### config.mk
export PLATFORM = asap7
export DESIGN_NAME = if0_pc_gen
export DESIGN_NICKNAME = d
export VERILOG_FILES = /design/src/rtl/if0_pc_gen_pkg.sv /design/src/rtl/if0_next_pc_sel.sv /design/src/rtl/if0_pc_gen_chk.sv /design/src/rtl/if0_pc_gen.sv
export SDC_FILE = /design/constraint.sdc
export NUM_CORES = 1
export LEC_CHECK = 0
export BUFFER_PORTS_ARGS = -buffer_cell BUFx2_ASAP7_75t_R
export CAP_MARGIN = 20
export CELL_PAD_IN_SITES_DETAIL_PLACEMENT = 1
export CELL_PAD_IN_SITES_GLOBAL_PLACEMENT = 2
export CORE_ASPECT_RATIO = 1.75
export CORE_MARGIN = 3
export CORE_UTILIZATION = 31
export CORNER = WC
export CTS_BUF_LIST = BUFx16f_ASAP7_75t_R
export DETAILED_ROUTE_END_ITERATION = 12
export GPL_TIMING_DRIVEN = 0
export PLACE_DENSITY_LB_ADDON = 0.2
export SKIP_LAST_GASP = 1
export SYNTH_ARGS = -nofsm -noshare
export SYNTH_HDL_FRONTEND = slang
export SYNTH_SLANG_ARGS = --single-unit
### constraint.sdc
# times in ps, capacitances in fF
create_clock -name clk -period 635 [get_ports clk]
set_input_delay 31.75 -clock clk [delete_from_list [all_inputs] [get_ports clk]]
set_output_delay 31.75 -clock clk [all_outputs]
set_load 5 [all_outputs]
### src/rtl/if0_pc_gen_pkg.sv
// Shared types, constants and helpers for the IF0 fetch-PC generator.
package if0_pc_gen_pkg;

    typedef enum logic [1:0] {
        ST_BOOT = 2'd0,
        ST_RUN  = 2'd1,
        ST_IDLE = 2'd2
    } pc_state_e;

    localparam int unsigned FETCH_BYTES      = 8;
    localparam int unsigned FETCH_ALIGN_LSB  = $clog2(FETCH_BYTES);
    localparam logic [31:0] RESET_PC_DEFAULT = 32'h1c00_0000;

    // Start of the next fetch packet; unaligned PCs are realigned, top of memory wraps to 0.
    function automatic logic [31:0] seq_next_pc(input logic [31:0] pc);
        logic [31-FETCH_ALIGN_LSB:0] blk;
        blk = pc[31:FETCH_ALIGN_LSB] + (32-FETCH_ALIGN_LSB)'(1);
        return {blk, {FETCH_ALIGN_LSB{1'b0}}};
    endfunction

    // Saturating 32-bit increment for event counters.
    function automatic logic [31:0] sat_inc32(input logic [31:0] v);
        logic [31:0] r;
        if (v == 32'hFFFF_FFFF) begin
            r = v;
        end else begin
            r = v + 32'd1;
        end
        return r;
    endfunction

endpackage

### src/rtl/if0_next_pc_sel.sv
// Combinational next-fetch-PC priority mux: CSR > EX > idle > BTB > sequential.
module if0_next_pc_sel
    import if0_pc_gen_pkg::*;
(
    input  pc_state_e   state,
    input  logic [31:0] pc,
    input  logic        boot_done,
    input  logic        if0_allowin,
    input  logic [31:0] pred_pc,
    input  logic        pred_taken,
    input  logic        ex_redirect,
    input  logic [31:0] ex_target,
    input  logic        csr_redirect,
    input  logic [31:0] csr_target,
    input  logic        idle_req,
    input  logic        wake,
    output logic [31:0] next_pc,
    output logic        flush_if,
    output pc_state_e   state_next,
    output logic        pred_used
);

    // Select next PC, flush and state hint according to current state and redirect priority.
    always_comb begin
        next_pc    = pc;
        flush_if   = 1'b0;
        state_next = state;
        pred_used  = 1'b0;
        case (state)
            ST_BOOT: begin
                // Fetch is not live yet: a CSR target may be preloaded, EX is ignored.
                if (csr_redirect) begin
                    next_pc = csr_target;
                end else begin
                    next_pc = pc;
                end
                if (boot_done) begin
                    state_next = ST_RUN;
                end else begin
                    state_next = ST_BOOT;
                end
            end
            ST_RUN: begin
                if (csr_redirect) begin
                    next_pc  = csr_target;
                    flush_if = 1'b1;
                end else if (ex_redirect) begin
                    next_pc  = ex_target;
                    flush_if = 1'b1;
                end else if (idle_req) begin
                    next_pc    = seq_next_pc(pc);
                    flush_if   = 1'b1;
                    state_next = ST_IDLE;
                end else if (if0_allowin) begin
                    if (pred_taken) begin
                        next_pc   = pred_pc;
                        pred_used = 1'b1;
                    end else begin
                        next_pc = seq_next_pc(pc);
                    end
                end else begin
                    next_pc = pc;
                end
            end
            ST_IDLE: begin
                if (csr_redirect) begin
                    next_pc    = csr_target;
                    flush_if   = 1'b1;
                    state_next = ST_RUN;
                end else if (wake) begin
                    next_pc    = pc;
                    state_next = ST_RUN;
                end else begin
                    next_pc    = pc;
                    state_next = ST_IDLE;
                end
            end
            default: begin
                // Unreachable encoding: fall back to a clean boot sequence.
                next_pc    = pc;
                state_next = ST_BOOT;
            end
        endcase
    end

endmodule

### src/rtl/if0_pc_gen_chk.sv
// Protocol checker for the fetch-PC generator: EX must not redirect while fetch is idle.
module if0_pc_gen_chk
    import if0_pc_gen_pkg::*;
(
    input logic      clk,
    input logic      rst,
    input pc_state_e state,
    input logic      ex_redirect
);

    // An EX mispredict cannot exist while the pipeline is drained in IDLE.
    a_no_ex_in_idle: assert property (@(posedge clk) disable iff (rst)
        !((state == ST_IDLE) && ex_redirect));

endmodule

### src/rtl/if0_pc_gen.sv
// Fetch-PC generator ahead of IF0: owns the fetch PC, boot/run/idle FSM.
// Optional macro PC_GEN_PERF_EN adds saturating fetch/redirect/prediction counters.
module if0_pc_gen
    import if0_pc_gen_pkg::*;
#(
    parameter logic [31:0] RESET_PC    = RESET_PC_DEFAULT,
    parameter int unsigned BOOT_CYCLES = 2
)(
    input  logic        clk,
    input  logic        rst,
    input  logic        if0_allowin,
    output logic [31:0] fetch_pc,
    output logic        fetch_valid,
    output logic        fetch_adef,
    output logic        flush_if,
    input  logic [31:0] pred_pc,
    input  logic        pred_taken,
    input  logic        ex_redirect,
    input  logic [31:0] ex_target,
    input  logic        csr_redirect,
    input  logic [31:0] csr_target,
    input  logic        idle_req,
    input  logic        wake
`ifdef PC_GEN_PERF_EN
    ,
    output logic [31:0] perf_fetch_cnt,
    output logic [31:0] perf_redirect_cnt,
    output logic [31:0] perf_pred_cnt
`endif
);

    localparam logic [3:0] BOOT_LAST = 4'(BOOT_CYCLES - 1);

    logic [31:0] pc_q, pc_d;
    pc_state_e   state_q, state_d;
    logic [3:0]  boot_cnt_q, boot_cnt_d;

    logic [31:0] next_pc_s;
    logic        flush_if_s;
    pc_state_e   state_next_s;
    logic        pred_used_s;
    logic        boot_done_s;

    assign boot_done_s = (boot_cnt_q == BOOT_LAST);

    if0_next_pc_sel u_sel (
        .state        (state_q),
        .pc           (pc_q),
        .boot_done    (boot_done_s),
        .if0_allowin  (if0_allowin),
        .pred_pc      (pred_pc),
        .pred_taken   (pred_taken),
        .ex_redirect  (ex_redirect),
        .ex_target    (ex_target),
        .csr_redirect (csr_redirect),
        .csr_target   (csr_target),
        .idle_req     (idle_req),
        .wake         (wake),
        .next_pc      (next_pc_s),
        .flush_if     (flush_if_s),
        .state_next   (state_next_s),
        .pred_used    (pred_used_s)
    );

    if0_pc_gen_chk u_chk (
        .clk         (clk),
        .rst         (rst),
        .state       (state_q),
        .ex_redirect (ex_redirect)
    );

    // Next values for PC, FSM state and boot counter.
    always_comb begin
        pc_d    = next_pc_s;
        state_d = state_next_s;
        if ((state_q == ST_BOOT) && !boot_done_s) begin
            boot_cnt_d = boot_cnt_q + 4'd1;
        end else begin
            boot_cnt_d = boot_cnt_q;
        end
    end

    // PC register, FSM state and boot counter.
    always_ff @(posedge clk or posedge rst) begin
        if (rst) begin
            pc_q       <= RESET_PC;
            state_q    <= ST_BOOT;
            boot_cnt_q <= 4'd0;
        end else begin
            pc_q       <= pc_d;
            state_q    <= state_d;
            boot_cnt_q <= boot_cnt_d;
        end
    end

    assign fetch_pc    = pc_q;
    assign fetch_valid = (state_q == ST_RUN);
    assign fetch_adef  = (state_q == ST_RUN) && (pc_q[1:0] != 2'b00);
    assign flush_if    = flush_if_s;

`ifdef PC_GEN_PERF_EN
    logic [31:0] perf_fetch_q, perf_fetch_d;
    logic [31:0] perf_redirect_q, perf_redirect_d;
    logic [31:0] perf_pred_q, perf_pred_d;

    // Saturating event counts for accepted fetches, redirects and used predictions.
    always_comb begin
        if (fetch_valid && if0_allowin) begin
            perf_fetch_d = sat_inc32(perf_fetch_q);
        end else begin
            perf_fetch_d = perf_fetch_q;
        end
        if (flush_if_s) begin
            perf_redirect_d = sat_inc32(perf_redirect_q);
        end else begin
            perf_redirect_d = perf_redirect_q;
        end
        if (pred_used_s) begin
            perf_pred_d = sat_inc32(perf_pred_q);
        end else begin
            perf_pred_d = perf_pred_q;
        end
    end

    // Performance counter registers.
    always_ff @(posedge clk or posedge rst) begin
        if (rst) begin
            perf_fetch_q    <= 32'd0;
            perf_redirect_q <= 32'd0;
            perf_pred_q     <= 32'd0;
        end else begin
            perf_fetch_q    <= perf_fetch_d;
            perf_redirect_q <= perf_redirect_d;
            perf_pred_q     <= perf_pred_d;
        end
    end

    assign perf_fetch_cnt    = perf_fetch_q;
    assign perf_redirect_cnt = perf_redirect_q;
    assign perf_pred_cnt     = perf_pred_q;
`else
    logic unused_pred_used_s;
    assign unused_pred_used_s = pred_used_s;
`endif

endmodule
==> results of run 1 <==
==> stage by stage <==
| stage | std cells | area [um2] | power, mW |
|---|---|---|---|
| 2_1_floorplan | 411 | 49.1 | 0.154 |
| 3_3_place_gp | 665 | 62.5 | 0.188 |
| 3_5_place_dp | 667 | 63.0 | 0.190 |
| 4_1_cts | 676 | 64.8 | 0.258 |
| 5_1_grt | 676 | 64.8 | 0.265 |
| 6_report | 676 | 64.8 | 0.257 |
==> cell type report <==
cell class,count,area [um2],share of cell area
Buffer,29,2.20,0.0340
Clock buffer,5,1.60,0.0247
Clock inverter,3,0.190,0.00292
Inverter,45,1.98,0.0306
Multi-Input combinational cell,261,28.9,0.446
Sequential cell,38,14.4,0.222
Tap cell,118,3.44,0.0531
Tie cell,38,1.66,0.0256
Timing Repair Buffer,139,10.5,0.161
==> registers in the layout (all words and copies together) (netlist names) <==
signal and cells:
state_q 2, fetch_pc 32, boot_cnt_q 4
==> report_power, final <==
part	total [mW]	internal (mW)	leakage (nW)	switching, mW
sequential	0.0710	0.0598	92.7	0.0111
clock	0.0683	0.0435	37.8	0.0247
combinational	0.117	0.0541	489	0.0629
==> synthesized netlist by cell type, types with 2 or more instances <==
master | number | area [um2]
AO21x1 | 50 | 4.37
INVx1 | 45 | 1.97
DFFASRHQNx1 | 38 | 14.4
BUFx2 | 27 | 1.97
AND3x1 | 24 | 2.10
OA211x2 | 24 | 2.80
AO221x1 | 21 | 3.06
OR3x1 | 21 | 1.84
AND2x2 | 17 | 1.49
OA21x2 | 16 | 1.63
XNOR2x2 | 13 | 2.08
NAND2x1 | 7 | 0.612
OAI21x1 | 7 | 0.816
OR2x2 | 7 | 0.612
AOI21x1 | 5 | 0.583
NOR2x1 | 5 | 0.437
OA22x2 | 5 | 0.729
OR4x1 | 5 | 0.510
OR5x1 | 5 | 0.583
NOR3x1 | 4 | 0.642
AND4x1 | 3 | 0.306
AO22x1 | 3 | 0.394
AO31x2 | 3 | 0.700
AO32x1 | 3 | 0.350
AOI221x1 | 3 | 0.612
XOR2x2 | 3 | 0.481
AND5x1 | 2 | 0.233
AOI211x1 | 2 | 0.350
==> metal layers <==
layer / part of all wire / up-vias / track usage
M7: 0 / - / 0
M6: 0 / 0 / 0
M5: 0.13 / 0 / 0.0529
M4: 0.10 / 114 / 0.0340
M3: 0.48 / 306 / 0.147
M2: 0.28 / 2674 / 0.111
M1: - / 1696 / -
==> tightest hold or removal path, delay by kind of cell <==
family | cells | cell delay (ps)
compound gates | 2 | 33
buf+inv | 1 | 24
==> timing repair <==
| action | 4_1_cts | 5_1_grt |
|---|---|---|
| endpoints found under the setup margin | 0 | 0 |
| hold buffers | 1 | 0 |
| hold endpoints to repair | 8 | 0 |
==> layout by cell type, fill, tap and decap left out, types with 4 or more instances in the layout <==
cell / Yosys / routed
AOI21x1: 5 / 5
OR2x2: 7 / 7
XNOR2x2: 13 / 13
INVx1: 45 / 44
NAND2x1: 7 / 7
BUFx2: 27 / 164
AO21x1: 50 / 50
OA21x2: 16 / 16
OA22x2: 5 / 5
BUFx16f: 0 / 5
NOR3x1: 4 / 4
NOR2x1: 5 / 5
DFFASRHQNx1: 38 / 38
TIEHIx1: 1 / 38
AND3x1: 24 / 24
OR5x1: 5 / 5
OR4x1: 5 / 5
AND2x2: 17 / 17
AO221x1: 21 / 21
OA211x2: 24 / 24
OAI21x1: 7 / 7
OR3x1: 21 / 21
==> cells by family after synthesis <==
family                    share of synthesized area
buffers and inverters                        0.0878
other                                      0.000921
and+or+nand+nor                               0.197
xor gates and xnor gates                     0.0577
DFF                                           0.303
AOI/OAI and AO/OA                             0.353
==> worst paths after layout <==
check                                    start           end  cells past startpoint
worst max-delay path               fetch_pc[4]  fetch_pc[15]                      7
worst min-delay path            csr_target[30]  fetch_pc[30]                      3
worst max register to register     fetch_pc[4]  fetch_pc[15]                      7
worst min register to register    fetch_pc[30]  fetch_pc[30]                      1
max in group asynchronous                  rst  fetch_pc[28]                      4
min in group asynchronous                  rst   fetch_pc[5]                      3
==> results.md, run 1 <==
* Share of cells above drive strength 1 at 0.477
* Avg Cell Area, Syn at 0.127 um2
* CTS tree: done
* Drt pass-1 iters at 4
* M3 wire len at 1020 um
* Vias in the first global route at 4,727
* Htree depth at 2
* Die height at 22.4 um
* Hold_ws at 13.7 ps
* Root buffer cell: BUFx16f
* Largest fanout on the critical path at 5
* Clock Latency Late Sink at 58 ps
* WP buf/inv at 1
* GRT Resource Usage Total at 0.0704
* Largest net degree at the start of global routing at 18
* Top delay family on crit path: simple AND/OR/NAND/NOR gates
* Fin crit period at 585 ps
* WL/cell at 3.11 um
* Final Hold Viols at 0
* Width of the die at 15.4 um
* Ant diodes at 0
* Slew Limit Headroom at 0.620
* Initial Utilization at 0.321
* Buffers on Ports at 136
* Io pins at 139
* Class of the worst hold path: primary input to register
* Post-cts sizing count at 0
* Total global routing overflow at 0
* Worst-case clock buffer depth at 2
* Reg clk slew, reported paths at 15 ps
* TritonCTS Buffers at 5
* Final Max Tran Viols at 0
* DP HPWL at 1720 um
* Req. time, crit path at 683 ps
* CTS Sinks at 38
* Top_reg_cell synth: DFFASRHQNx1
* Final wirelength at 2100 um
* Drt drc at 0
* Routed via count at 4,790
* DRT antenna net count at 0
* Fmax at 1710 MHz
* M4 WL at 220 um
* Critical path capture point type: register
* Number of DRC markers in iteration 0 at 94
* CP max stage delay at 116 ps
* Wl on M2 at 598 um
* CP dominant cell by count: OR5x1
* Clock skew at 4.74 ps
* Final worst path period share at 0.921
* Worst Tran Pin Value at 122 ps
* WP data arrival at 633 ps
* Area grow syn2layout at 36.5%
* Crit path launch type: register
* Setup TNS at 0 ps
* Final core utilization at 0.438
* Syn. warnings at 1
* Fillers at 1,042
* Nets@finish at 661
* Setup WS post-layout at 50.1 ps
* Setup WS pre-CTS at 55.7 ps
* Worst-path cell chain: OR5x1, OR5x1, OR3x1, AND3x1, OR4x1, OA211x2, BUFx3
* Final setup violation count at 0
* RSZ-0062 raised after global routing: no
* Seq/Total Area, Yosys at 0.303
* LEAKAGE at 620 nW
* Cells after synthesis at 374
* Max Cap Viol at 0
* Gpl congestion at 0.574
* Pwr dens at 3960 nW/um2
* Yosys reg bits at 38
* Maximum VDD drop at 1.31 mV
* Post-DR vias/cell at 7.09
* Fraction of registers with async set/reset at 1.00
* Crit path kind: register to register
* Cell row count at 59
* Yosys cell types at 34
* Die Footprint at 344 um2
* Run status: finished clean
* Core Area at 148 um2
* Reg2Reg Setup Slack at 50 ps
* Postcts setup bufs at 0
* Slowest-stage cell, CP: DFFASRHQNx1
* Cell area after synthesis at 47.5 um2
* First-pass GRT wire length at 2900 um
No activity file was read; power rests on OpenSTA's default activity.
==> run 2, diff against run 1 <==
--- a/config.mk
+++ b/config.mk
@@ -5,13 +5,14 @@
 export SDC_FILE = /design/constraint.sdc
 export NUM_CORES = 1
 export LEC_CHECK = 0
+export ABC_AREA = 1
 export BUFFER_PORTS_ARGS = -buffer_cell BUFx2_ASAP7_75t_R
 export CAP_MARGIN = 20
-export CELL_PAD_IN_SITES_DETAIL_PLACEMENT = 1
+export CELL_PAD_IN_SITES_DETAIL_PLACEMENT = 2
 export CELL_PAD_IN_SITES_GLOBAL_PLACEMENT = 2
 export CORE_ASPECT_RATIO = 1.75
 export CORE_MARGIN = 3
-export CORE_UTILIZATION = 31
+export CORE_UTILIZATION = 32
 export CORNER = WC
 export CTS_BUF_LIST = BUFx16f_ASAP7_75t_R
 export DETAILED_ROUTE_END_ITERATION = 12
==> run 2 against run 1 <==
Sequential cell count stayed put. Cell count is 19% higher. Utilization down 0.66 points. Hold slack lost 6.9 ps. Non-clock buffer count decreased by 1. Sequential share of layout area down 3.1 points. Largest power group unchanged.
==> results.md, run 2 <==
* Final Hold Viols at 0 (unchanged)
* Most frequent cells in the layout: BUFx2 (154), NOR2x1 (70), AO21x1 (64) (was BUFx2 (164), AO21x1 (50), INVx1 (44))
* Final Max Tran Viols at 0 (unchanged)
* M4 WL at 242 um (was 220 um)
* Max reg flops at 32 (unchanged)
* Worst hold path depth at 3 (unchanged)
* CTS tree: done (unchanged)
* Avg Cell Area, Syn at 0.118 um2 (was 0.127 um2)
* Synth top area cells: DFFASRHQNx1 (25%), NOR2x1 (11%), OAI21x1 (10%), AO21x1 (9.7%), AOI21x1 (9.1%) (was DFFASRHQNx1 (30%), AO21x1 (9.2%), AO221x1 (6.4%), OA211x2 (5.9%), AND3x1 (4.4%))
* Sink of the worst hold path: fetch_pc[10] (was fetch_pc[30])
* Width of the die at 16.1 um (was 15.4 um)
* Drt pass-1 iters at 4 (unchanged)
* Hold_sp: csr_target[10] (was csr_target[30])
* Gpl congestion at 0.587 (was 0.574)
* TritonCTS Buffers at 5 (unchanged)
* Cell row count at 64 (was 59)
* Initial Utilization at 0.330 (was 0.321)
* Yosys reg bits at 38 (unchanged)
* Commonest non-fill, non-tap cell in the layout: BUFx2 (unchanged)
* Crit path launch type: register (unchanged)
* Die height at 23.7 um (was 22.4 um)
* Yosys cell types at 35 (was 34)
* Run status: finished clean (unchanged)
* Vias in the first global route at 5,439 (was 4,727)
* CTS Sinks at 38 (unchanged)
* WP data arrival at 418 ps (was 633 ps)
* DRT antenna net count at 0 (unchanged)
* Crit path kind: register to output pin (was register to register)
* R2R depth at 7 (unchanged)
* Fillers at 1,257 (was 1,042)
* Top_reg_cell synth: DFFASRHQNx1 (unchanged)
* Req. time, crit path at 603 ps (was 683 ps)
* Class of the worst hold path: primary input to register (unchanged)
* Fraction of registers with async set/reset at 1.00 (unchanged)
* Die Footprint at 383 um2 (was 344 um2)
* Io pins at 139 (unchanged)
* Drt drc at 0 (unchanged)
* DP HPWL at 1990 um (was 1720 um)
* First-pass GRT wire length at 3270 um (was 2900 um)
* Post-CTS Hold Buffers at 1 (unchanged)
* Cell area after synthesis at 57.5 um2 (was 47.5 um2)
* Core Area at 174 um2 (was 148 um2)
* Max Cap Viol at 0 (unchanged)
* Routed via count at 5,034 (was 4,790)
* Syn. warnings at 1 (unchanged)
* Share of cells above drive strength 1 at 0.372 (was 0.477)
* Multi-input gate area at 37.7 um2 (was 28.9 um2)
* Area grow syn2layout at 30.9% (was 36.5%)
* Final worst path period share at 0.708 (was 0.921)
* RSZ-0062 raised after global routing: no (unchanged)
* Total global routing overflow at 0 (unchanged)
* Ant diodes at 0 (unchanged)
* Reg-to-reg startpoint: fetch_pc[12] (was fetch_pc[4])
* Setup WS post-layout at 185 ps (was 50.1 ps)
* Critical path capture point type: output pin (was register)
* FF/Latch Area at 14.4 um2 (unchanged)
* Worst-case clock buffer depth at 2 (unchanged)
* Finished Layout Cells at 802 (was 676)
* Htree depth at 2 (unchanged)
* LEAKAGE at 755 nW (was 620 nW)
* Maximum VDD drop at 1.93 mV (was 1.31 mV)
* Cells after synthesis at 489 (was 374)
* Setup WS pre-CTS at 189 ps (was 55.7 ps)
* Postcts setup bufs at 0 (unchanged)
* Worst Tran Pin Value at 115 ps (was 122 ps)
* Fin crit period at 450 ps (was 585 ps)
* Top cell type's share of synthesized area at 0.250 (was 0.303)
* Most numerous cell in the Yosys netlist: NOR2x1 (was AO21x1)
* Top post-synthesis cells by count: NOR2x1 (70), AO21x1 (64), INVx1 (53), OAI21x1 (50), AOI21x1 (45) (was AO21x1 (50), INVx1 (45), DFFASRHQNx1 (38), BUFx2 (27))
* R2R Path End: fetch_pc[20] (was fetch_pc[15])
* Reg clk slew, reported paths at 17 ps (was 15 ps)
* WL/cell at 2.86 um (was 3.11 um)
* Leading area contributor after synthesis: DFFASRHQNx1 (unchanged)
* Cell total after placement at 793 (was 667)
* Number of DRC markers in iteration 0 at 80 (was 94)
* Fmax at 2220 MHz (was 1710 MHz)
* Post-DR vias/cell at 6.28 (was 7.09)
* Clock Latency Late Sink at 58 ps (about the same)
* Final setup violation count at 0 (unchanged)
* Reg2Reg Setup Slack at 190 ps (was 50 ps)
* Post-cts sizing count at 0 (unchanged)
* Final wirelength at 2290 um (was 2100 um)
* Buffers on Ports at 137 (was 136)
* Slew Limit Headroom at 0.641 (was 0.620)
* M3 wire len at 1180 um (was 1020 um)
* Wl on M2 at 643 um (was 598 um)
* Clock skew at 4.28 ps (was 4.74 ps)
* Root buffer cell: BUFx16f (unchanged)
* Largest net degree at the start of global routing at 19 (was 18)
* Seq/Total Area, Yosys at 0.250 (was 0.303)
* Pwr dens at 6590 nW/um2 (was 3960 nW/um2)
* Setup TNS at 0 ps (unchanged)
* GRT Resource Usage Total at 0.0702 (was 0.0704)
* Nets@finish at 777 (was 661)
* Largest fanout on the critical path at 10 (was 5)
[run 2: kinds of logic (layout without fill, tap and decap cells)]
group | count (synthesis) | count (layout) | share of synthesized area
AO/OA/AOI/OAI | 205 | 205 | 0.380
AND/OR/NAND/NOR | 156 | 156 | 0.260
buffers and inverters | 84 | 232 | 0.0940
flip-flops | 38 | 38 | 0.250
XOR/XNOR | 5 | 5 | 0.0142
other | 1 | 38 | 0.000760
[run 2: where the power goes]
| part | switching (mW) | internal (mW) |
|---|---|---|
| clock network | 0.0263 | 0.0443 |
| logic | 0.186 | 0.116 |
| registers | 0.0351 | 0.0873 |
| total | 0.247 | 0.248 |
[run 2: area by class of cell]
type,instances,share of cell area
Buffer,27,0.0376
Clock buffer,5,0.0213
Clock inverter,3,0.00329
Inverter,57,0.0345
Multi-Input combinational cell,366,0.500
Sequential cell,38,0.191
Tap cell,128,0.0496
Tie cell,38,0.0221
Timing Repair Buffer,140,0.140
[run 2: worst max-delay path: stages (launching register included)]
cell and delay [ps]:
DFFASRHQNx1 105, INVx1 44, NAND2x1 55, BUFx2 66, AND3x1 45, BUFx2 43
[run 2: worst max-delay path by stage]
stage	slack, ps	startpoint	end
after floorplan	239	fetch_pc[11]	fetch_pc[20]
after global placement	189	fetch_pc[12]	fetch_pc[20]
after detailed placement	189	fetch_pc[12]	fetch_pc[20]
after CTS	182	state_q[0]	flush_if
after global routing	168	state_q[0]	flush_if
final	185	state_q[0]	flush_if
[run 2: metrics by stage]
step,hold slack [ps],cell area [um2],power (mW),util
floorplan,41.0,59.1,0.353,-
global placement,69.6,72.9,0.426,0.418
detailed placement,49.8,73.4,0.430,0.420
CTS,5.35,75.3,0.502,0.431
global route,8.86,75.3,0.517,0.431
finish,6.78,75.3,0.496,0.431
[run 2: routing by layer]
layer	vias to the layer above	GRT usage
M7	-	0
M5	2	0.0403
M4	110	0.0414
M2	2744	0.101
M1	1953	-
M6	0	0
M3	225	0.158
==> run 3, diff against run 2 <==
==> constraint.sdc (replaced) <==
# times in ps, capacitances in fF
create_clock -name clk -period 450 [get_ports clk]
set_input_delay 22.5 -clock clk [delete_from_list [all_inputs] [get_ports clk]]
set_output_delay 22.5 -clock clk [all_outputs]
set_load 5 [all_outputs]
==> run 3 against run 2 <==
Sequential power up 38%. First-iteration DRC count fell by 5.0%. Critical path depth increased by 4. Clock skew is 0.42 ps lower. Count of clock-buffer cells in the layout stayed put. Cell count grew 2.9%. Combinational power grew 46%.
==> results.md, run 3 (same netlist as run 2, synthesis figures left out) <==
* Run status: finished clean (unchanged)
* Vias in the first global route at 5,519 (was 5,439)
* Cell total after placement at 793 (unchanged)
* Fmax at 2250 MHz
* Die Footprint at 383 um2 (unchanged)
* Final worst path period share at 0.988
* RSZ-0062 raised after global routing: yes (was no)
* Final Max Tran Viols at 0 (unchanged)
* Max reg flops at 32 (unchanged)
* CTS tree: done (unchanged)
* Maximum VDD drop at 2.72 mV (was 1.93 mV)
* LEAKAGE at 778 nW (was 755 nW)
* Gpl congestion at 0.587 (unchanged)
* Width of the die at 16.1 um (unchanged)
* First-pass GRT wire length at 3290 um (was 3270 um)
* Final setup violation count at 0 (unchanged)
* Req. time, crit path at 474 ps (was 603 ps)
* CTS Sinks at 38 (unchanged)
* Die height at 23.7 um (unchanged)
* Routed via count at 5,158 (was 5,034)
* GRT Resource Usage Total at 0.0706 (was 0.0702)
* Most frequent cells in the layout: BUFx2 (175), NOR2x1 (70), AO21x1 (64) (was BUFx2 (154), NOR2x1 (70), AO21x1 (64))
* Drt pass-1 iters at 4 (unchanged)
* Tot Pwr at 712 uW (was 496 uW)
* Pwr dens at 9230 nW/um2 (was 6590 nW/um2)
* Final wirelength at 2320 um (was 2290 um)
* Cell row count at 64 (unchanged)
* Setup WS pre-CTS at 3.69 ps (was 189 ps)
* Ant diodes at 0 (unchanged)
* Class of the worst hold path: primary input to register (unchanged)
* Nets@finish at 800 (was 777)
* Largest net degree at the start of global routing at 19 (unchanged)
* Total global routing overflow at 0 (unchanged)
* Design area at 77.1 um2 (was 75.3 um2)
* Largest fanout on the critical path at 5 (was 10)
* Initial Utilization at 0.330 (unchanged)
* Max Cap Viol at 0 (unchanged)
* TritonCTS Buffers at 5 (unchanged)
* Reg clk slew, reported paths at 17 ps (about the same)
* Placed cell areas at 73.4 um2 (unchanged)
* Crit path launch type: register (unchanged)
* Worst-case clock buffer depth at 2 (unchanged)
* Area grow syn2layout at 34.1% (was 30.9%)
* Commonest non-fill, non-tap cell in the layout: BUFx2 (unchanged)
* Buffers on Ports at 137 (unchanged)
* Finished Layout Cells at 825 (was 802)
* Clock Latency Late Sink at 58 ps (about the same)
* Core Area at 174 um2 (unchanged)
* Drt drc at 0 (unchanged)
* Crit path kind: register to register (was register to output pin)
* Final Hold Viols at 0 (unchanged)
* Slew Limit Headroom at 0.683 (was 0.641)
* Critical path capture point type: register (was output pin)
* WP data arrival at 468 ps (was 418 ps)
* Io pins at 139 (unchanged)
* Fin crit period at 444 ps
* DRT antenna net count at 0 (unchanged)
* Final core utilization at 0.442 (was 0.431)
* Worst Tran Pin Value at 101 ps (was 115 ps)
* Number of DRC markers in iteration 0 at 76 (was 80)
* Htree depth at 2 (unchanged)
* Root buffer cell: BUFx16f (unchanged)
* Clock skew at 3.86 ps (was 4.28 ps)
* DP HPWL at 1990 um (unchanged)
* Post-DR vias/cell at 6.25 (was 6.28)
* Setup WS post-layout at 5.55 ps (was 185 ps)
* Share of cells above drive strength 1 at 0.395 (was 0.372)
* WL/cell at 2.81 um (was 2.86 um)
[run 3: changes by cell type in the layout (fill, tap and decap cells not counted), sizes merged]
cell  previous run  this run
BUF            172       195
[run 3: timing repair]
item                                    in CTS  in global routing
resized for setup                            1                  1
pin swaps                                    0                  0
hold endpoints to repair                    20                  0
setup buffers                                0                  9
gates cloned                                 0                  0
endpoints found under the setup margin       1                  9
hold buffers                                15                  0
[run 3: through the flow]
step,setup TNS [ps],hold WS [ps]
finish,0,1.30
global route,-8.35,1.79
CTS,0,0.0143
detailed placement,0,40.5
global placement,0,60.4
floorplan,0,31.7
[run 3: where the power goes]
| part | total [mW] | internal [mW] | switching (mW) |
|---|---|---|---|
| Clock | 0.0996 | 0.0625 | 0.0371 |
| Sequential | 0.170 | 0.123 | 0.0462 |
| Combinational | 0.442 | 0.172 | 0.270 |
[run 3: critical path, stage by stage, from the launching register on]
cell	delay (ps)
DFFASRHQNx1	117
BUFx3	45
NOR2x1	27
NAND2x1	33
NOR3x1	53
INVx1	35
NAND2x1	21
AO21x1	40
AOI21x1	19
OAI21x1	18
[run 3: metal layers]
layer  vias to the layer above  GRT usage  routed length [um]
M1                        1998          -                   -
M2                        2812      0.103                 659
M3                         238      0.160                1210
M4                         108     0.0402                 239
M5                           2     0.0391                 211
M6                           0          0                   0
M7                           -          0                   0
[run 3: cell type report]
cell class / instances / area (um2)
plain buffers: 27 / 2.84
clock buffers: 5 / 1.60
clock inverters: 3 / 0.248
fillers: 1273 / 97.4
inverters: 57 / 2.60
multi-input cells: 366 / 37.8
flip-flops and latches: 38 / 14.4
well taps: 128 / 3.73
tie cells: 38 / 1.66
repair buffers: 163 / 12.2
[run 3: path summary, 6_finish.rpt]
kind                           startpoint             to  slack (ps)  depth (start not counted)
min                        csr_target[18]   fetch_pc[18]           1                          3
max reg2reg                  fetch_pc[12]   fetch_pc[14]           6                          9
max in group asynchronous             rst   fetch_pc[27]         310                          5
min reg2reg                 boot_cnt_q[0]  boot_cnt_q[0]          93                          1
min in group asynchronous             rst  boot_cnt_q[1]           4                          3
max                          fetch_pc[12]   fetch_pc[14]           6                          9
